<file path="config.mk">
export PLATFORM = ihp-sg13g2
export DESIGN_NAME = lut_sweep_eval
export DESIGN_NICKNAME = d
export VERILOG_FILES = /design/src/rtl/lut_sweep_eval.sv
export SDC_FILE = /design/constraint.sdc
export NUM_CORES = 1
export LEC_CHECK = 0
export BUFFER_PORTS_ARGS = -buffer_cell sg13g2_buf_2
export CAP_MARGIN = 20
export CORE_ASPECT_RATIO = 0.8
export CORE_MARGIN = 17
export CORE_UTILIZATION = 40
export CTS_CLUSTER_DIAMETER = 120
export DETAILED_ROUTE_END_ITERATION = 12
export HOLD_SLACK_MARGIN = 0.1
export PLACE_DENSITY = 0.57
export REMOVE_ABC_BUFFERS = 1
export SLEW_MARGIN = 15
export SYNTH_ARGS = -nofsm -noshare
export SYNTH_HDL_FRONTEND = slang
export SYNTH_SLANG_ARGS = --single-unit
</file>
<file path="constraint.sdc">
create_clock -name i_clk -period 1.3 [get_ports i_clk]
set_input_delay 0.26 -clock i_clk [delete_from_list [all_inputs] [get_ports i_clk]]
set_output_delay 0.26 -clock i_clk [all_outputs]
set_load 0.01 [all_outputs]
</file>
<file path="src/rtl/lut_sweep_eval.sv">
// lut_sweep_eval: programmable N_IN-input Boolean function unit.
// A serially loaded truth table drives a registered evaluation output and a
// sweep engine that streams every minterm in index order.
// Optional feature macro: LUT_SWEEP_ONES_EN (true-minterm counter on o_ones_cnt).
// When the macro is undefined, o_ones_cnt is tied to zero.
module lut_sweep_eval #(
    parameter int N_IN = 4
) (
    input  logic            i_clk,
    input  logic            i_rst,
    input  logic            i_load_en,
    input  logic            i_load_bit,
    output logic            o_cfg_ok,
    input  logic [N_IN-1:0] i_sel,
    output logic            o_f,
    input  logic            i_sweep_start,
    output logic            o_sweep_busy,
    output logic            o_sweep_valid,
    output logic [N_IN-1:0] o_sweep_idx,
    output logic            o_sweep_out,
    output logic            o_sweep_done,
    output logic [N_IN:0]   o_ones_cnt
);

    localparam int DEPTH = 1 << N_IN;

    localparam logic [1:0] S_IDLE = 2'd0;
    localparam logic [1:0] S_RUN  = 2'd1;
    localparam logic [1:0] S_DONE = 2'd2;

    localparam logic [N_IN-1:0] IDX_ONE  = {{(N_IN-1){1'b0}}, 1'b1};
    localparam logic [N_IN-1:0] IDX_LAST = {N_IN{1'b1}};

    logic [DEPTH-1:0] r_tt;
    logic [N_IN-1:0]  r_lcnt;
    logic             r_cfg_ok;
    logic             r_f;
    logic [1:0]       r_state;
    logic [N_IN-1:0]  r_cnt;
    logic             r_busy;
    logic             r_valid;
    logic [N_IN-1:0]  r_idx;
    logic             r_out;
    logic             r_done;

    // Loads and starts are only honoured while the engine is idle, which
    // freezes the table for the whole sweep. A load wins over a start.
    logic w_idle;
    logic w_load_acc;
    logic w_start_acc;

    assign w_idle      = (r_state == S_IDLE);
    assign w_load_acc  = w_idle & i_load_en;
    assign w_start_acc = w_idle & i_sweep_start & ~i_load_en;

    // Truth-table shift register, load counter and frame-complete flag.
    always_ff @(posedge i_clk) begin
        if (i_rst) begin
            r_tt     <= {DEPTH{1'b0}};
            r_lcnt   <= {N_IN{1'b0}};
            r_cfg_ok <= 1'b0;
        end else if (w_load_acc) begin
            r_tt     <= {r_tt[DEPTH-2:0], i_load_bit};
            r_lcnt   <= r_lcnt + IDX_ONE;
            r_cfg_ok <= (r_lcnt == IDX_LAST);
        end else begin
            r_tt     <= r_tt;
            r_lcnt   <= r_lcnt;
            r_cfg_ok <= r_cfg_ok;
        end
    end

    // Registered evaluation; uses the table as it stood before this edge.
    always_ff @(posedge i_clk) begin
        if (i_rst) begin
            r_f <= 1'b0;
        end else begin
            r_f <= r_tt[i_sel];
        end
    end

    // Sweep engine: IDLE -> RUN (DEPTH minterms) -> DONE (one cycle) -> IDLE.
    // Busy stays high through the first IDLE cycle after DONE.
    always_ff @(posedge i_clk) begin
        if (i_rst) begin
            r_state <= S_IDLE;
            r_cnt   <= {N_IN{1'b0}};
            r_busy  <= 1'b0;
            r_valid <= 1'b0;
            r_idx   <= {N_IN{1'b0}};
            r_out   <= 1'b0;
            r_done  <= 1'b0;
        end else begin
            case (r_state)
                S_IDLE: begin
                    r_valid <= 1'b0;
                    r_done  <= 1'b0;
                    if (w_start_acc) begin
                        r_state <= S_RUN;
                        r_cnt   <= {N_IN{1'b0}};
                        r_busy  <= 1'b1;
                    end else begin
                        r_busy  <= 1'b0;
                    end
                end
                S_RUN: begin
                    r_valid <= 1'b1;
                    r_idx   <= r_cnt;
                    r_out   <= r_tt[r_cnt];
                    r_cnt   <= r_cnt + IDX_ONE;
                    if (r_cnt == IDX_LAST) begin
                        r_state <= S_DONE;
                    end else begin
                        r_state <= S_RUN;
                    end
                end
                S_DONE: begin
                    r_valid <= 1'b0;
                    r_done  <= 1'b1;
                    r_state <= S_IDLE;
                end
                default: begin
                    r_state <= S_IDLE;
                    r_busy  <= 1'b0;
                    r_valid <= 1'b0;
                    r_done  <= 1'b0;
                end
            endcase
        end
    end

`ifdef LUT_SWEEP_ONES_EN
    localparam logic [N_IN:0] CNT_ONE = {{N_IN{1'b0}}, 1'b1};

    logic [N_IN:0] r_ones;

    // Count true minterms as they are reported; cleared by an accepted start.
    always_ff @(posedge i_clk) begin
        if (i_rst) begin
            r_ones <= {(N_IN+1){1'b0}};
        end else if (w_start_acc) begin
            r_ones <= {(N_IN+1){1'b0}};
        end else if (r_valid && r_out) begin
            r_ones <= r_ones + CNT_ONE;
        end else begin
            r_ones <= r_ones;
        end
    end

    assign o_ones_cnt = r_ones;
`else
    assign o_ones_cnt = {(N_IN+1){1'b0}};
`endif

    assign o_cfg_ok      = r_cfg_ok;
    assign o_f           = r_f;
    assign o_sweep_busy  = r_busy;
    assign o_sweep_valid = r_valid;
    assign o_sweep_idx   = r_idx;
    assign o_sweep_out   = r_out;
    assign o_sweep_done  = r_done;

endmodule

</file>
# Yosys cells after proc, flatten, opt, wreduce, memory -nomap -nowiden

Index checks and enable logic that the tools add are counted.

Register bits after elaboration: 36
Bits of input ports: 9
Output and inout bits: 15
Logic and storage cells: 41

$add $sub $neg: 2
Order comparisons: 2
Equal/unequal tests: 5
Mux-type cells: 13
Bitwise operators: 4
Reductions and logical operators: 4

Operators by type and width:

| operator                                                             | count |
|---|---|
| 4-bit by 5-bit < comparator with 1-bit output, second input constant | 2 |
| 4-bit by 1-bit adder with 4-bit output, second input constant        | 2 |
| 1-bit binary-select mux with 4-bit select                            | 2 |
| 4-bit == test, second input constant                                 | 2 |
| 4-bit one-hot mux with 2 select lines                                | 1 |
| 1-bit 2-to-1 mux                                                     | 4 |
| 2-bit 2-to-1 mux                                                     | 2 |
| 4-bit 2-to-1 mux                                                     | 1 |
| 1-bit one-hot mux with 2 select lines                                | 2 |
| 2-bit one-hot mux with 2 select lines                                | 1 |
| 1-bit bitwise AND                                                    | 3 |
| 2-bit by 1-bit == test with 1-bit output, second input constant      | 1 |
| 2-bit == test, second input constant                                 | 1 |
| 2-bit zero test                                                      | 1 |
| 2-bit by 1-bit != test with 1-bit output, second input constant      | 1 |
| 2-bit AND reduction                                                  | 1 |
| 2-bit nonzero test                                                   | 1 |
| 2-bit OR reduction                                                   | 1 |
| 1-bit inverter                                                       | 1 |

# Logic depth before layout (Yosys ltp)

Gate-level depths: netlist (run 1).

Depth in word-level cells: 5
Mapped depth: 6
Mapped depth without buffers: 4

# Worst setup path before layout (run 1)

Ideal clock, no wire load.

Kind: input to register
Start: in i_sel[0]
End: reg r_f (netlist: o_f)
Library setup time: 0.123 ns
Arrival time: 0.781 ns
Required time: 1.177 ns
Setup slack: 0.396 ns
Stages: 4
Path buffers: 1
Path through: buf_8 > mux4_1 > mux4_1 > nor2b_1

Word-level cells in the longest chain between the ends: 2

RTL lines:

| element                                   | line | RTL |
|---|---|---|
| start: declaration                        | 14   | `input logic [N_IN-1:0] i_sel,` |
| 1-bit binary-select mux with 4-bit select | 78   | `r_f <= r_tt[i_sel];` |
| 1-bit 2-to-1 mux (not written as such)    | 78   |  |
| end signal: assignment                    | 78   |  |
| end: declaration                          | 37   | `logic r_f;` |

Every way passes these cells. The select of a mux whose other input is x is not followed.
A chain may end at the register's enable or synchronous reset.

# Worst setup path after layout (run 1)

Start: reg r_state[0]
End: reg r_lcnt[0]

Word-level cells in the longest chain between the ends: 2

RTL lines:

| element                  | line | RTL |
|---|---|---|
| start: declaration       | 38   | `logic [1:0] r_state;` |
| start signal: assignment | 86   | `r_state <= S_IDLE;` |
| start signal: assignment | 99   | `r_state <= S_RUN;` |
| start signal: assignment | 112  | `r_state <= S_DONE;` |
| 2-bit zero test          | 52   | `assign w_idle = (r_state == S_IDLE);` |
| 1-bit bitwise AND        | 53   | `assign w_load_acc = w_idle & i_load_en;` |
| end signal: assignment   | 60   | `r_lcnt <= {N_IN{1'b0}};` |
| end signal: assignment   | 64   | `r_lcnt <= r_lcnt + IDX_ONE;` |
| end signal: assignment   | 68   | `r_lcnt <= r_lcnt;` |
| end: declaration         | 35   | `logic [N_IN-1:0] r_lcnt;` |

Every way passes these cells.

==> results of run 1 <==
==> routing by layer <==
| layer | GRT usage | routed length [um] | up-vias |
|---|---|---|---|
| Metal3 | 0.0885 | 2590 | 9 |
| Metal1 | - | - | 787 |
| Metal4 | 0 | 29 | 0 |
| Metal2 | 0.111 | 2810 | 580 |
| Metal5 | 0 | 0 | - |
==> registers in the layout, summed over array words and instances, names as in the netlist, 2 cells and up <==
signal       cells
o_sweep_idx      4
r_cnt            4
r_lcnt           4
r_state          2
r_tt            16
==> worst paths after layout <==
path / startpoint / end / slack (ns) / cells past startpoint
worst max-delay path: r_state[0] / r_lcnt[0] / 0.22 / 5
worst min register to register: o_sweep_idx[3] / o_sweep_idx[3] / 0.30 / 2
worst max register to register: r_state[0] / r_lcnt[0] / 0.22 / 5
worst min-delay path: i_load_bit / r_tt[0] / 0.19 / 3
==> per-stage QoR <==
step / area (um2) / total power, W / hold slack, ns
floorplan: 3590 / 0.00162 / 0.286
global placement: 3860 / 0.00168 / 0.286
finish: 4010 / 0.00219 / 0.193
global route: 4010 / 0.00227 / 0.172
detailed placement: 3860 / 0.00168 / 0.290
CTS: 4010 / 0.00220 / 0.184
==> kinds of logic (layout without fill, tap and decap cells) <==
logic type | count (synthesis) | after routing
xor gates and xnor gates | 5 | 5
DFF | 36 | 36
other | 2 | 41
AOI/OAI and AO/OA | 31 | 31
and+or+nand+nor | 95 | 95
muxes | 8 | 8
buffers and inverters | 18 | 47
==> area by class of cell <==
class                   instances  area (um2)
tie cells                      41         298
fillers                       505        4290
flip-flops and latches         36        1760
multi-input cells             139        1520
inverters                       1        5.44
clock buffers                   9         131
repair buffers                 33         274
clock inverters                 4        21.8
==> layout by cell type (no fill, tap or decap) <==
cell and n:
sg13g2_a21oi_1 16, sg13g2_a21oi_2 10, sg13g2_a22oi_1 2, sg13g2_and2_1 2, sg13g2_and3_1 1, sg13g2_buf_1 14, sg13g2_buf_2 19, sg13g2_buf_4 9
sg13g2_dfrbpq_1 36, sg13g2_inv_1 5, sg13g2_mux2_1 1, sg13g2_mux4_1 7, sg13g2_nand2_1 39, sg13g2_nand2_2 11, sg13g2_nand2b_1 7, sg13g2_nand3_1 7
sg13g2_nand3b_1 1, sg13g2_nand4_1 5, sg13g2_nor2_1 10, sg13g2_nor2_2 1, sg13g2_nor2b_1 3, sg13g2_nor2b_2 1, sg13g2_nor3_1 2, sg13g2_o21ai_1 3
sg13g2_or2_1 2, sg13g2_or2_2 1, sg13g2_or3_1 2, sg13g2_tiehi 36, sg13g2_tielo 5, sg13g2_xnor2_1 2, sg13g2_xor2_1 3
==> where the power goes <==
part           internal (W)  switching, W
clock network      0.000263      0.000262
logic             0.0000528     0.0000763
registers           0.00152     0.0000139
==> critical path: stages, from the launching register on <==
cell and delay (ns):
sg13g2_dfrbpq_1 0.23, sg13g2_nor2_2 0.15, sg13g2_and2_1 0.19, sg13g2_buf_1 0.21
sg13g2_xnor2_1 0.13, sg13g2_nor2_1 0.05
==> results list, run 1 <==
* Status: finished clean
* Clock tree sinks: 36
* Vert. Die Dim: 118 um
- Of the cells placed in the final design, the portion with a size suffix greater than 1 is 0.198.
- Final count of negative-setup-slack endpoints: 0
- Clock tree from TritonCTS: built
* Routed len/inst: 20.7 um
- Core area: 8310 um2
- Setup slack closes at 0.224 ns.
* Distinct cell type count of the synthesized netlist: 33
* Area of the die: 16,400 um2
- Initial standard-cell utilization of the core: 0.425
* First DRT Iteration DRCs: 81
- A synthesized cell averages 18.1 um2.
- Post-cts gate resize count: 0
- Max-Slew Margin vs Limit: 0.906
- The total count of hold-check failures in the final report was 0.
- Max Transition Viols Final: 0
* Synthesized-area fraction occupied by and/or/nand/nor cells: 0.233
- Pwr/cell area: 545 nW/um2
* Worst EP arrival: 1.18 ns
* Final cell count without fillers: 263
- Quantity of I/O buffers inserted on ports: 18
- DRC violation count after routing: 0
* Antenna violations before repair: 0
- Seq/Total Area, Yosys: 0.500
- Across the VDD grid, the largest voltage drop is 4150 uV.
- Worst min-delay path category: in2reg
- Critical path required time: 1.40 ns
- Vias in the first global route: 1,488
* Largest family of logic cells by synthesized area: simple AND/OR/NAND/NOR gates
- Pin count of the biggest net entering global routing: 9
- In the global route stage, overall resource usage came out at 0.0493.
- Pre-Repair DR Iteration Count: 4
* Vias after detailed routing: 1,376
* Maxcap violations: 0
- The worst setup path is launched from a register.
* Number of diodes added for antenna fixing: 0
- The post-synthesis compound-gate area fraction is 0.0961.
- For the worst-skew pair, the clock arrives at the later sink with an insertion delay of 0.23 ns.
* Post-Route Skew: 0.00537 ns
- Num rows: 21
* Mux cell area share after synthesis: 0.0807
* Deepest level of the CTS H-tree: 3
* Ranking of synthesized cells by area: sg13g2_dfrbpq_1, sg13g2_nand2_1, sg13g2_mux4_1
- Number of instances in the synthesized netlist: 195
* Unrepaired setup endpoints after global routing: no
- Final antenna-violating net count: 0
* First-pass GRT wire length: 8.96 mm
- Horizontal die dimension: 139 um
- Across the placement rows, the number of tap cells is 0.
- Hold repair after CTS inserted 0 buffers.
- Crit-path max FO: 8
- Of all cell types, the one taking the most synthesized area is sg13g2_dfrbpq_1.
* Weighted congestion at the end of routability-driven global placement: 0.463
- Commonest cells in the synthesized netlist: sg13g2_nand2_1, sg13g2_dfrbpq_1, sg13g2_a21oi_1, sg13g2_nand2_2
- Number of flip-flops and latches in the synthesized netlist: 36
- Clock root buffer: sg13g2_buf_4
* Detailed-route wire length: 5.44 mm
- Final clock period utilization by the worst path: 0.828
* Xor and xnor fraction of the mapped netlist area: 0.0206
- Summed over all layers, the global routing overflow is 0.
- For this run, the number of Yosys warnings is 1.
- Summed over all failing endpoints, the final setup total negative slack is 0 ns.
* Type of the setup path with the least slack: reg2reg
- Post-synthesis to final-layout area growth: 13.7%
- The worst setup path is captured at a register.
- Post-Route Utilization: 0.483
- Based on the critical path, the design can be clocked at up to 0.929 GHz.
- Via density per instance: 5.23
* IO Pins: 24
- Of the post-synthesis cell area, the dominant cell type holds 0.500.
- Post-Place Worst Slack: 0.220 ns
- The max-fanout violation count was 0.
* Most common cell in the netlist: sg13g2_nand2_1
* Number of CTS-inserted buffers: 9
- Clock-pin slew was measured on the worst setup and hold paths at 0.04 ns.
- For this design the static power due to leakage is 279 nW.
- Buffers added to address setup during post-CTS repair amount to 0.
- After detailed placement, the design holds a cell count of 250.
* Primary flip-flop cell chosen by synthesis mapping: sg13g2_dfrbpq_1
- The final layout contains 270 nets.
* Transition time of the tightest slew-check pin: 0.236 ns
- The cell area that synthesis handed to floorplanning was 3530 um2.
- Post-layout min period: 1.08 ns
- Estimated wirelength of the detail-placed design: 4.18 mm
* Maximum buffer depth of the clock tree: 2
No activity file was read; power rests on OpenSTA's default activity.
==> run 2, diff against run 1 <==
==> constraint.sdc (replaced) <==
create_clock -name i_clk -period 1 [get_ports i_clk]
set_input_delay 0.2 -clock i_clk [delete_from_list [all_inputs] [get_ports i_clk]]
set_output_delay 0.2 -clock i_clk [all_outputs]
set_load 0.01 [all_outputs]
==> run 2 against run 1 <==
  * Power increased by 30%
  * Final cell count rose by 1.9%
  * Via count is 2.5% higher
  * Count of clock-buffer cells in the layout did not move
  * Critical endpoint is now r_tt[1]
  * Largest power group unchanged
==> results list, run 2 (synthesis gave the netlist of run 1 again) <==
- The number of hold buffers added after CTS was 0.
- In this run the worst path has a maximum fanout of 8.
- Number of hold violations in the final report: 0
- The share of total power dissipated in combinational logic is 0.064.
* Cell type with the highest occurrence count on the critical path: sg13g2_buf_2
- Clock tree synthesis inserted a total of 9 buffers.
- Setup crit end kind: register
- Of the available clock period, the critical path in the final layout requires 0.917.
- In this run, the number of DRC markers left after iteration 0 of detailed routing was 80.
- Quantity of I/O buffers inserted on ports: 18
- Based on the critical path, the design can be clocked at up to 1.09 GHz.
- After detailed routing, the average wire length per cell comes to 21.2 um.
* Final count of negative-setup-slack endpoints: 0
- The final layout contains routed wiring with a total length of 5.69 mm.
- For this design the total switching power over the nets is 0.000453 W.
- The max-fanout violation count was 0.
- Post-layout min period: 0.917 ns
- After detailed routing, the number of remaining DRC violations is 0.
- Area of the die: 16,400 um2
- Max-cap violations in this run came to 0.
* Fillers: 482
- Final hold slack: 0.141 ns
- Counting flops per register, the top entry is r_tt.
- Clock tree synthesis selected as its root buffer the cell sg13g2_buf_4.
- For the pin with the worst max-slew slack, the measured transition is 0.230 ns.
* Max FFs per register: 16
- Largest delay share family, worst path: flip-flops
* Pre-Repair DR Iteration Count: 4
- Estimated wirelength of the detail-placed design: 4.33 mm
- The via count of the first global-routing pass came to 1,496.
* Post-Route Skew: 0.00314 ns
* First-pass GRT wire length: 9.24 mm
* Num rows: 21
- Weighted congestion at the end of routability-driven global placement: 0.467
- Max Transition Viols Final: 0
- Worst min-delay path category: in2reg
- Initial standard-cell utilization of the core: 0.425
- Setup repair after global routing left no endpoint under its margin.
- 0 antenna diodes ended up in the layout.
- Pin count of the biggest net entering global routing: 9
* Max-Slew Margin vs Limit: 0.908
- Together, buffers and inverters on the worst path number 2.
* IO Pins: 24
- Of the cells placed in the final design, the portion with a size suffix greater than 1 is 0.235.
- Area occupied by multi-input gates: 1520 um2
- Most common library cell in the layout ignoring fill and taps: sg13g2_nand2_1
- IR analysis of the VDD net gives a maximum drop of 5260 uV.
- Horizontal die dimension: 139 um
- Clock latency on the worst-skew pair, taken at its later pin, is 0.22 ns.
* Post-synthesis to final-layout area growth: 16.3%
- Clock tree synthesis found a total of 36 sinks.
- Maximum buffer depth of the clock tree: 2
- The floorplan step set the die height to 118 um.
- The flow ran to the end, and the final reports show no timing, DRC or antenna violations.
* Vias after detailed routing: 1,410
- For the worst setup path, the data arrival time is 1.02 ns.
* GRT Resource Usage Total: 0.0516
* Accumulated negative setup slack: 0 ns
- Sort of element at the start of the critical path: register
* Clock slew seen by the registers of the worst setup and hold paths: 0.04 ns
- Via density per instance: 5.26
* Critical path required time: 1.10 ns
- Antenna violations before repair: 0
- On the worst path, the slowest cell contributes a delay of 0.25 ns.
* Commonest non-fill, non-tap cells in the layout: sg13g2_nand2_1, sg13g2_tiehi, sg13g2_dfrbpq_1, sg13g2_buf_2, sg13g2_a21oi_1
* Clock tree from TritonCTS: built
- Slowest cell on the critical path: sg13g2_dfrbpq_1
- Once detail routing completed, the nets flagged for antenna violations numbered 0.
* Deepest level of the CTS H-tree: 3
- Register area: 1770 um2
* Clk pwr share: 0.237
- In this run the standard cell core region covers 8310 um2.
- Pwr/cell area: 694 nW/um2
- After global routing the overflow that remains totals 0.
* List of cells traversed by the critical path: nor2_2 > buf_2 > nand2_2 > buf_2 > nand2_1 > a21oi_2
- Of the total power, the share spent switching nets is 0.159.
- Leak Pwr: 279 nW
* Nets: 275
- Internal power consumption: 0.00240 W
- Type of the setup path with the least slack: reg2reg
- Power share of the sequential group: 0.699
* N_taps: 0
run 2: changes by cell type in the layout (fill, tap and decap cells not counted):
cell             change
sg13g2_and2_1        -1
sg13g2_and2_2        +1
sg13g2_buf_1         -4
sg13g2_buf_2         +6
sg13g2_buf_4         +1
sg13g2_buf_8         +2
sg13g2_dfrbpq_1      -1
sg13g2_dfrbpq_2      +1
run 2: cell type report:
| class | count | area share |
|---|---|---|
| clock buffers | 9 | 0.0318 |
| clock inverters | 4 | 0.00531 |
| inverters | 1 | 0.00133 |
| multi-input cells | 139 | 0.371 |
| flip-flops and latches | 36 | 0.430 |
| tie cells | 41 | 0.0725 |
| repair buffers | 38 | 0.0880 |
run 2: through the flow:
step                      power, W  cells  cell area (um2)  worst slack (ns)  utilization
after floorplan            0.00211    217             3590           -0.0191            -
after global placement     0.00220    255             3950            0.0638        0.475
after detailed placement   0.00220    255             3950            0.0537        0.475
after CTS                  0.00287    268             4100            0.0594        0.493
after global routing       0.00297    268             4100           0.00778        0.494
final                      0.00285    268             4100            0.0835        0.494
run 2: worst min-delay path, cell delays in order:
cell            delay, ns
sg13g2_buf_2         0.06
sg13g2_nand2_2       0.03
sg13g2_a21oi_2       0.04
run 2: worst paths after layout:
path         startpoint  endpoint  slack, ns  cells past startpoint
max          r_state[1]   r_tt[1]       0.08                      6
min          i_load_bit   r_tt[0]       0.14                      3
max reg2reg  r_state[1]   r_tt[1]       0.08                      6
min reg2reg    o_cfg_ok  o_cfg_ok       0.30                      2
run 2: routing by layer:
| layer | vias to the layer above | GRT usage | wire length [um] |
|---|---|---|---|
| Metal1 | 797 | - | - |
| Metal2 | 599 | 0.125 | 2950 |
| Metal3 | 14 | 0.0863 | 2680 |
| Metal4 | 0 | 0 | 61 |
| Metal5 | - | 0 | 0 |
run 2: power groups by stage:
stage	clock network (W)	registers (W)	logic, W
2_1_floorplan	0	0.00201	0.0000995
3_3_place_gp	0	0.00202	0.000179
3_5_place_dp	0	0.00202	0.000180
4_1_cts	0.000701	0.00199	0.000180
5_1_grt	0.000769	0.00199	0.000202
6_report	0.000674	0.00199	0.000182
run 2: timing repair:
item,CTS,global route
setup endpoints to repair,0,4
gates resized for setup,0,3
setup buffers,0,0
hold endpoints to repair,0,0
==> run 3, diff against run 2 <==
--- a/config.mk
+++ b/config.mk
@@ -9,11 +9,11 @@
 export CAP_MARGIN = 20
 export CORE_ASPECT_RATIO = 0.8
 export CORE_MARGIN = 17
-export CORE_UTILIZATION = 40
+export CORE_UTILIZATION = 53
 export CTS_CLUSTER_DIAMETER = 120
 export DETAILED_ROUTE_END_ITERATION = 12
 export HOLD_SLACK_MARGIN = 0.1
-export PLACE_DENSITY = 0.57
+export PLACE_DENSITY = 0.73
 export REMOVE_ABC_BUFFERS = 1
 export SLEW_MARGIN = 15
 export SYNTH_ARGS = -nofsm -noshare
==> run 3 against run 2 <==
  * Critical path depth fell by 1
  * Critical endpoint is now r_lcnt[2]
  * Setup slack improved by 0.0065 ns
  * Sequential power barely moved
  * Largest power group unchanged
==> results list, run 3 (synthesis gave the netlist of run 1 again) <==
* Sort of element at the start of the critical path: register
* Critical path required time: 1.10 ns
- Number of CTS-inserted buffers: 9
- Unrepaired setup endpoints after global routing: no
* Pwr/cell area: 691 nW/um2
- Final count of negative-setup-slack endpoints: 0
- The internal power of the cells totals 0.00240 W.
- Type of the setup path with the least slack: reg2reg
- Entering global routing, the biggest net connects 9 pins.
- Delay of the slowest cell on the worst path: 0.24 ns
- First-pass GRT wire length: 9.11 mm
* Initial standard-cell utilization of the core: 0.572
- Worst EP arrival: 1.01 ns
- For this design, the sink count on the clock tree is 36.
- Across the VDD grid, the largest voltage drop is 8530 uV.
* Clk pwr share: 0.236
* # placed instances: 257
- The share of total power dissipated in combinational logic is 0.066.
* Pre-Repair DR Iteration Count: 4
- Clock-pin slew was measured on the worst setup and hold paths at 0.04 ns.
* Slowest cell on the critical path: sg13g2_dfrbpq_1
- Max Transition Viols Final: 0
* Number of hold violations in the final report: 0
* Nets: 277
* Number of max-fanout violations in the final report: 0
- The path class of the tightest hold or removal check is in2reg.
* Remaining global-route overflow: 0
* Via density per instance: 5.30
- The congestion estimate from routability-driven global placement came to 0.484.
- Num rows: 18
- Excluding fillers, the count of instances in the completed layout stands at 270.
- List of cells traversed by the critical path: nor2_2 > buf_2 > nand4_1 > xor2_1 > nor2_1
* Horizontal die dimension: 125 um
- In this run, the number of DRC markers left after iteration 0 of detailed routing was 52.
- Once detailed placement completed, the half-perimeter wirelength came to 4.28 mm.
- Among cell families on the critical path, the largest total delay comes from simple AND/OR/NAND/NOR gates.
- The final layout contains routed wiring with a total length of 5.45 mm.
- Total power for the finished layout comes to 0.00286 W.
* Start point of the worst hold path: i_load_bit
* Peak Freq: 1.10 GHz
- More flip-flops sit in one register than any other, and that register is r_tt.
* Maxcap violations: 0
- Relative to the synthesized area, the layout overhead comes to 17.2%.
* Core area: 6170 um2
- The count of nets left with antenna violations once routing finished came out at 0.
- The run finished with clean final reports.
* Fillers: 304
* Power share of the sequential group: 0.698
- The floorplan step set the die height to 107 um.
- Number of diodes added for antenna fixing: 0
- Dividing the final minimum period by the clock period gives 0.910.
- Leaving out fill and tap cells, the most frequent cell in the layout is sg13g2_nand2_1.
- The register with the most flip-flops in the layout has 16 of them.
- At the later pin of the worst-skew pair, clock insertion delay measures 0.22 ns.
- Measured against its own limit, the worst slew margin works out to 0.901.
- Across the routed clock network, the largest skew measured is 0.00446 ns.
- Ratio of cells with drive above 1 in the final layout: 0.226
- The via count of the first global-routing pass came to 1,546.
* Total of hold buffers inserted after clock tree synthesis: 0
- In this run the critical register-to-register path is launched from r_state[0].
- The tree is rooted in a sg13g2_buf_4.
- The clock passes through at most 2 buffers.
- Quantity of I/O buffers inserted on ports: 18
- Of all nets on the critical path, the largest fanout is 8.
* GRT Resource Usage Total: 0.0625
- TritonCTS built the clock tree.
- At the pin with the least slew margin, the transition time is 0.248 ns.
- The most critical setup path has its startpoint at r_state[0].
- Setup crit end kind: register
- Final hold slack: 0.145 ns
- Deepest level of the CTS H-tree: 3
- Once layout is complete, the utilization of the core stands at 0.670.
- Routed len/inst: 20.2 um
* Post-layout min period: 0.910 ns
* N_taps: 0
- IO Pins: 24
- For this design the static power due to leakage is 146 nW.
* Net switching power: 0.000455 W
- After detailed routing, the number of remaining DRC violations is 0.
- Of the total power, the share spent switching nets is 0.159.
- The die covers 13,400 um2.
- Vias after detailed routing: 1,430
- Antenna violations before repair: 0
* Commonest non-fill, non-tap cells in the layout: sg13g2_nand2_1, sg13g2_dfrbpq_1, sg13g2_tiehi, sg13g2_buf_2, sg13g2_a21oi_1
* Buffer and inverter count on the worst path: 1
run 3: cell count changes in the layout (fill, tap and decap cells not counted):
cell             delta
sg13g2_buf_4        +1
sg13g2_buf_1        +3
sg13g2_buf_2        -3
sg13g2_dfrbpq_2     -1
sg13g2_dfrbpq_1     +1
sg13g2_buf_8        +1
run 3: per-layer routing:
layer | wire, um | track usage | vias to the layer above
Metal1 | - | - | 797
Metal2 | 2980 | 0.157 | 616
Metal3 | 2400 | 0.101 | 17
Metal4 | 67 | 0 | 0
Metal5 | 0 | 0 | -
run 3: repair_timing:
action,4_1_cts,5_1_grt
endpoints found under the setup margin,0,3
setup buffers,0,0
resized for setup,0,2
run 3: path summary, 6_finish.rpt:
check	to	slack (ns)	cells after the start
setup / recovery	r_lcnt[2]	0.09	5
hold / removal	r_tt[0]	0.15	3
setup reg to reg	r_lcnt[2]	0.09	5
hold reg to reg	o_cfg_ok	0.30	2
run 3: cell type report:
| type | count | area, um2 | area share |
|---|---|---|---|
| clock buffer | 9 | 131 | 0.0316 |
| sequential | 36 | 1760 | 0.427 |
| clock inverter | 4 | 21.8 | 0.00527 |
| tie | 41 | 298 | 0.0720 |
| inverter | 1 | 5.44 | 0.00132 |
| timing repair buffer | 40 | 394 | 0.0952 |
| multi-input combinational | 139 | 1520 | 0.368 |
run 3: worst min-delay path, delay by kind of cell:
kind | cells | cell delay [ns]
AND/OR/NAND/NOR | 1 | 0.03
AO/OA/AOI/OAI | 1 | 0.04
buffers and inverters | 1 | 0.06
run 3: power by group through the flow:
stage | sequential (W) | combinational, W | clock (W)
after floorplan | 0.00201 | 0.0000995 | 0
after global placement | 0.00202 | 0.000182 | 0
after detailed placement | 0.00202 | 0.000185 | 0
after CTS | 0.00199 | 0.000185 | 0.000697
after global routing | 0.00199 | 0.000208 | 0.000758
final | 0.00199 | 0.000189 | 0.000674
run 3: through the flow:
| step | cell area, um2 | worst slack, ns | setup TNS [ns] |
|---|---|---|---|
| global placement | 3980 | 0.0715 | 0 |
| global route | 4140 | 0.0206 | 0 |
| floorplan | 3590 | -0.0191 | -0.0195 |
| finish | 4140 | 0.0900 | 0 |
| CTS | 4130 | 0.0582 | 0 |
| detailed placement | 3980 | 0.0516 | 0 |
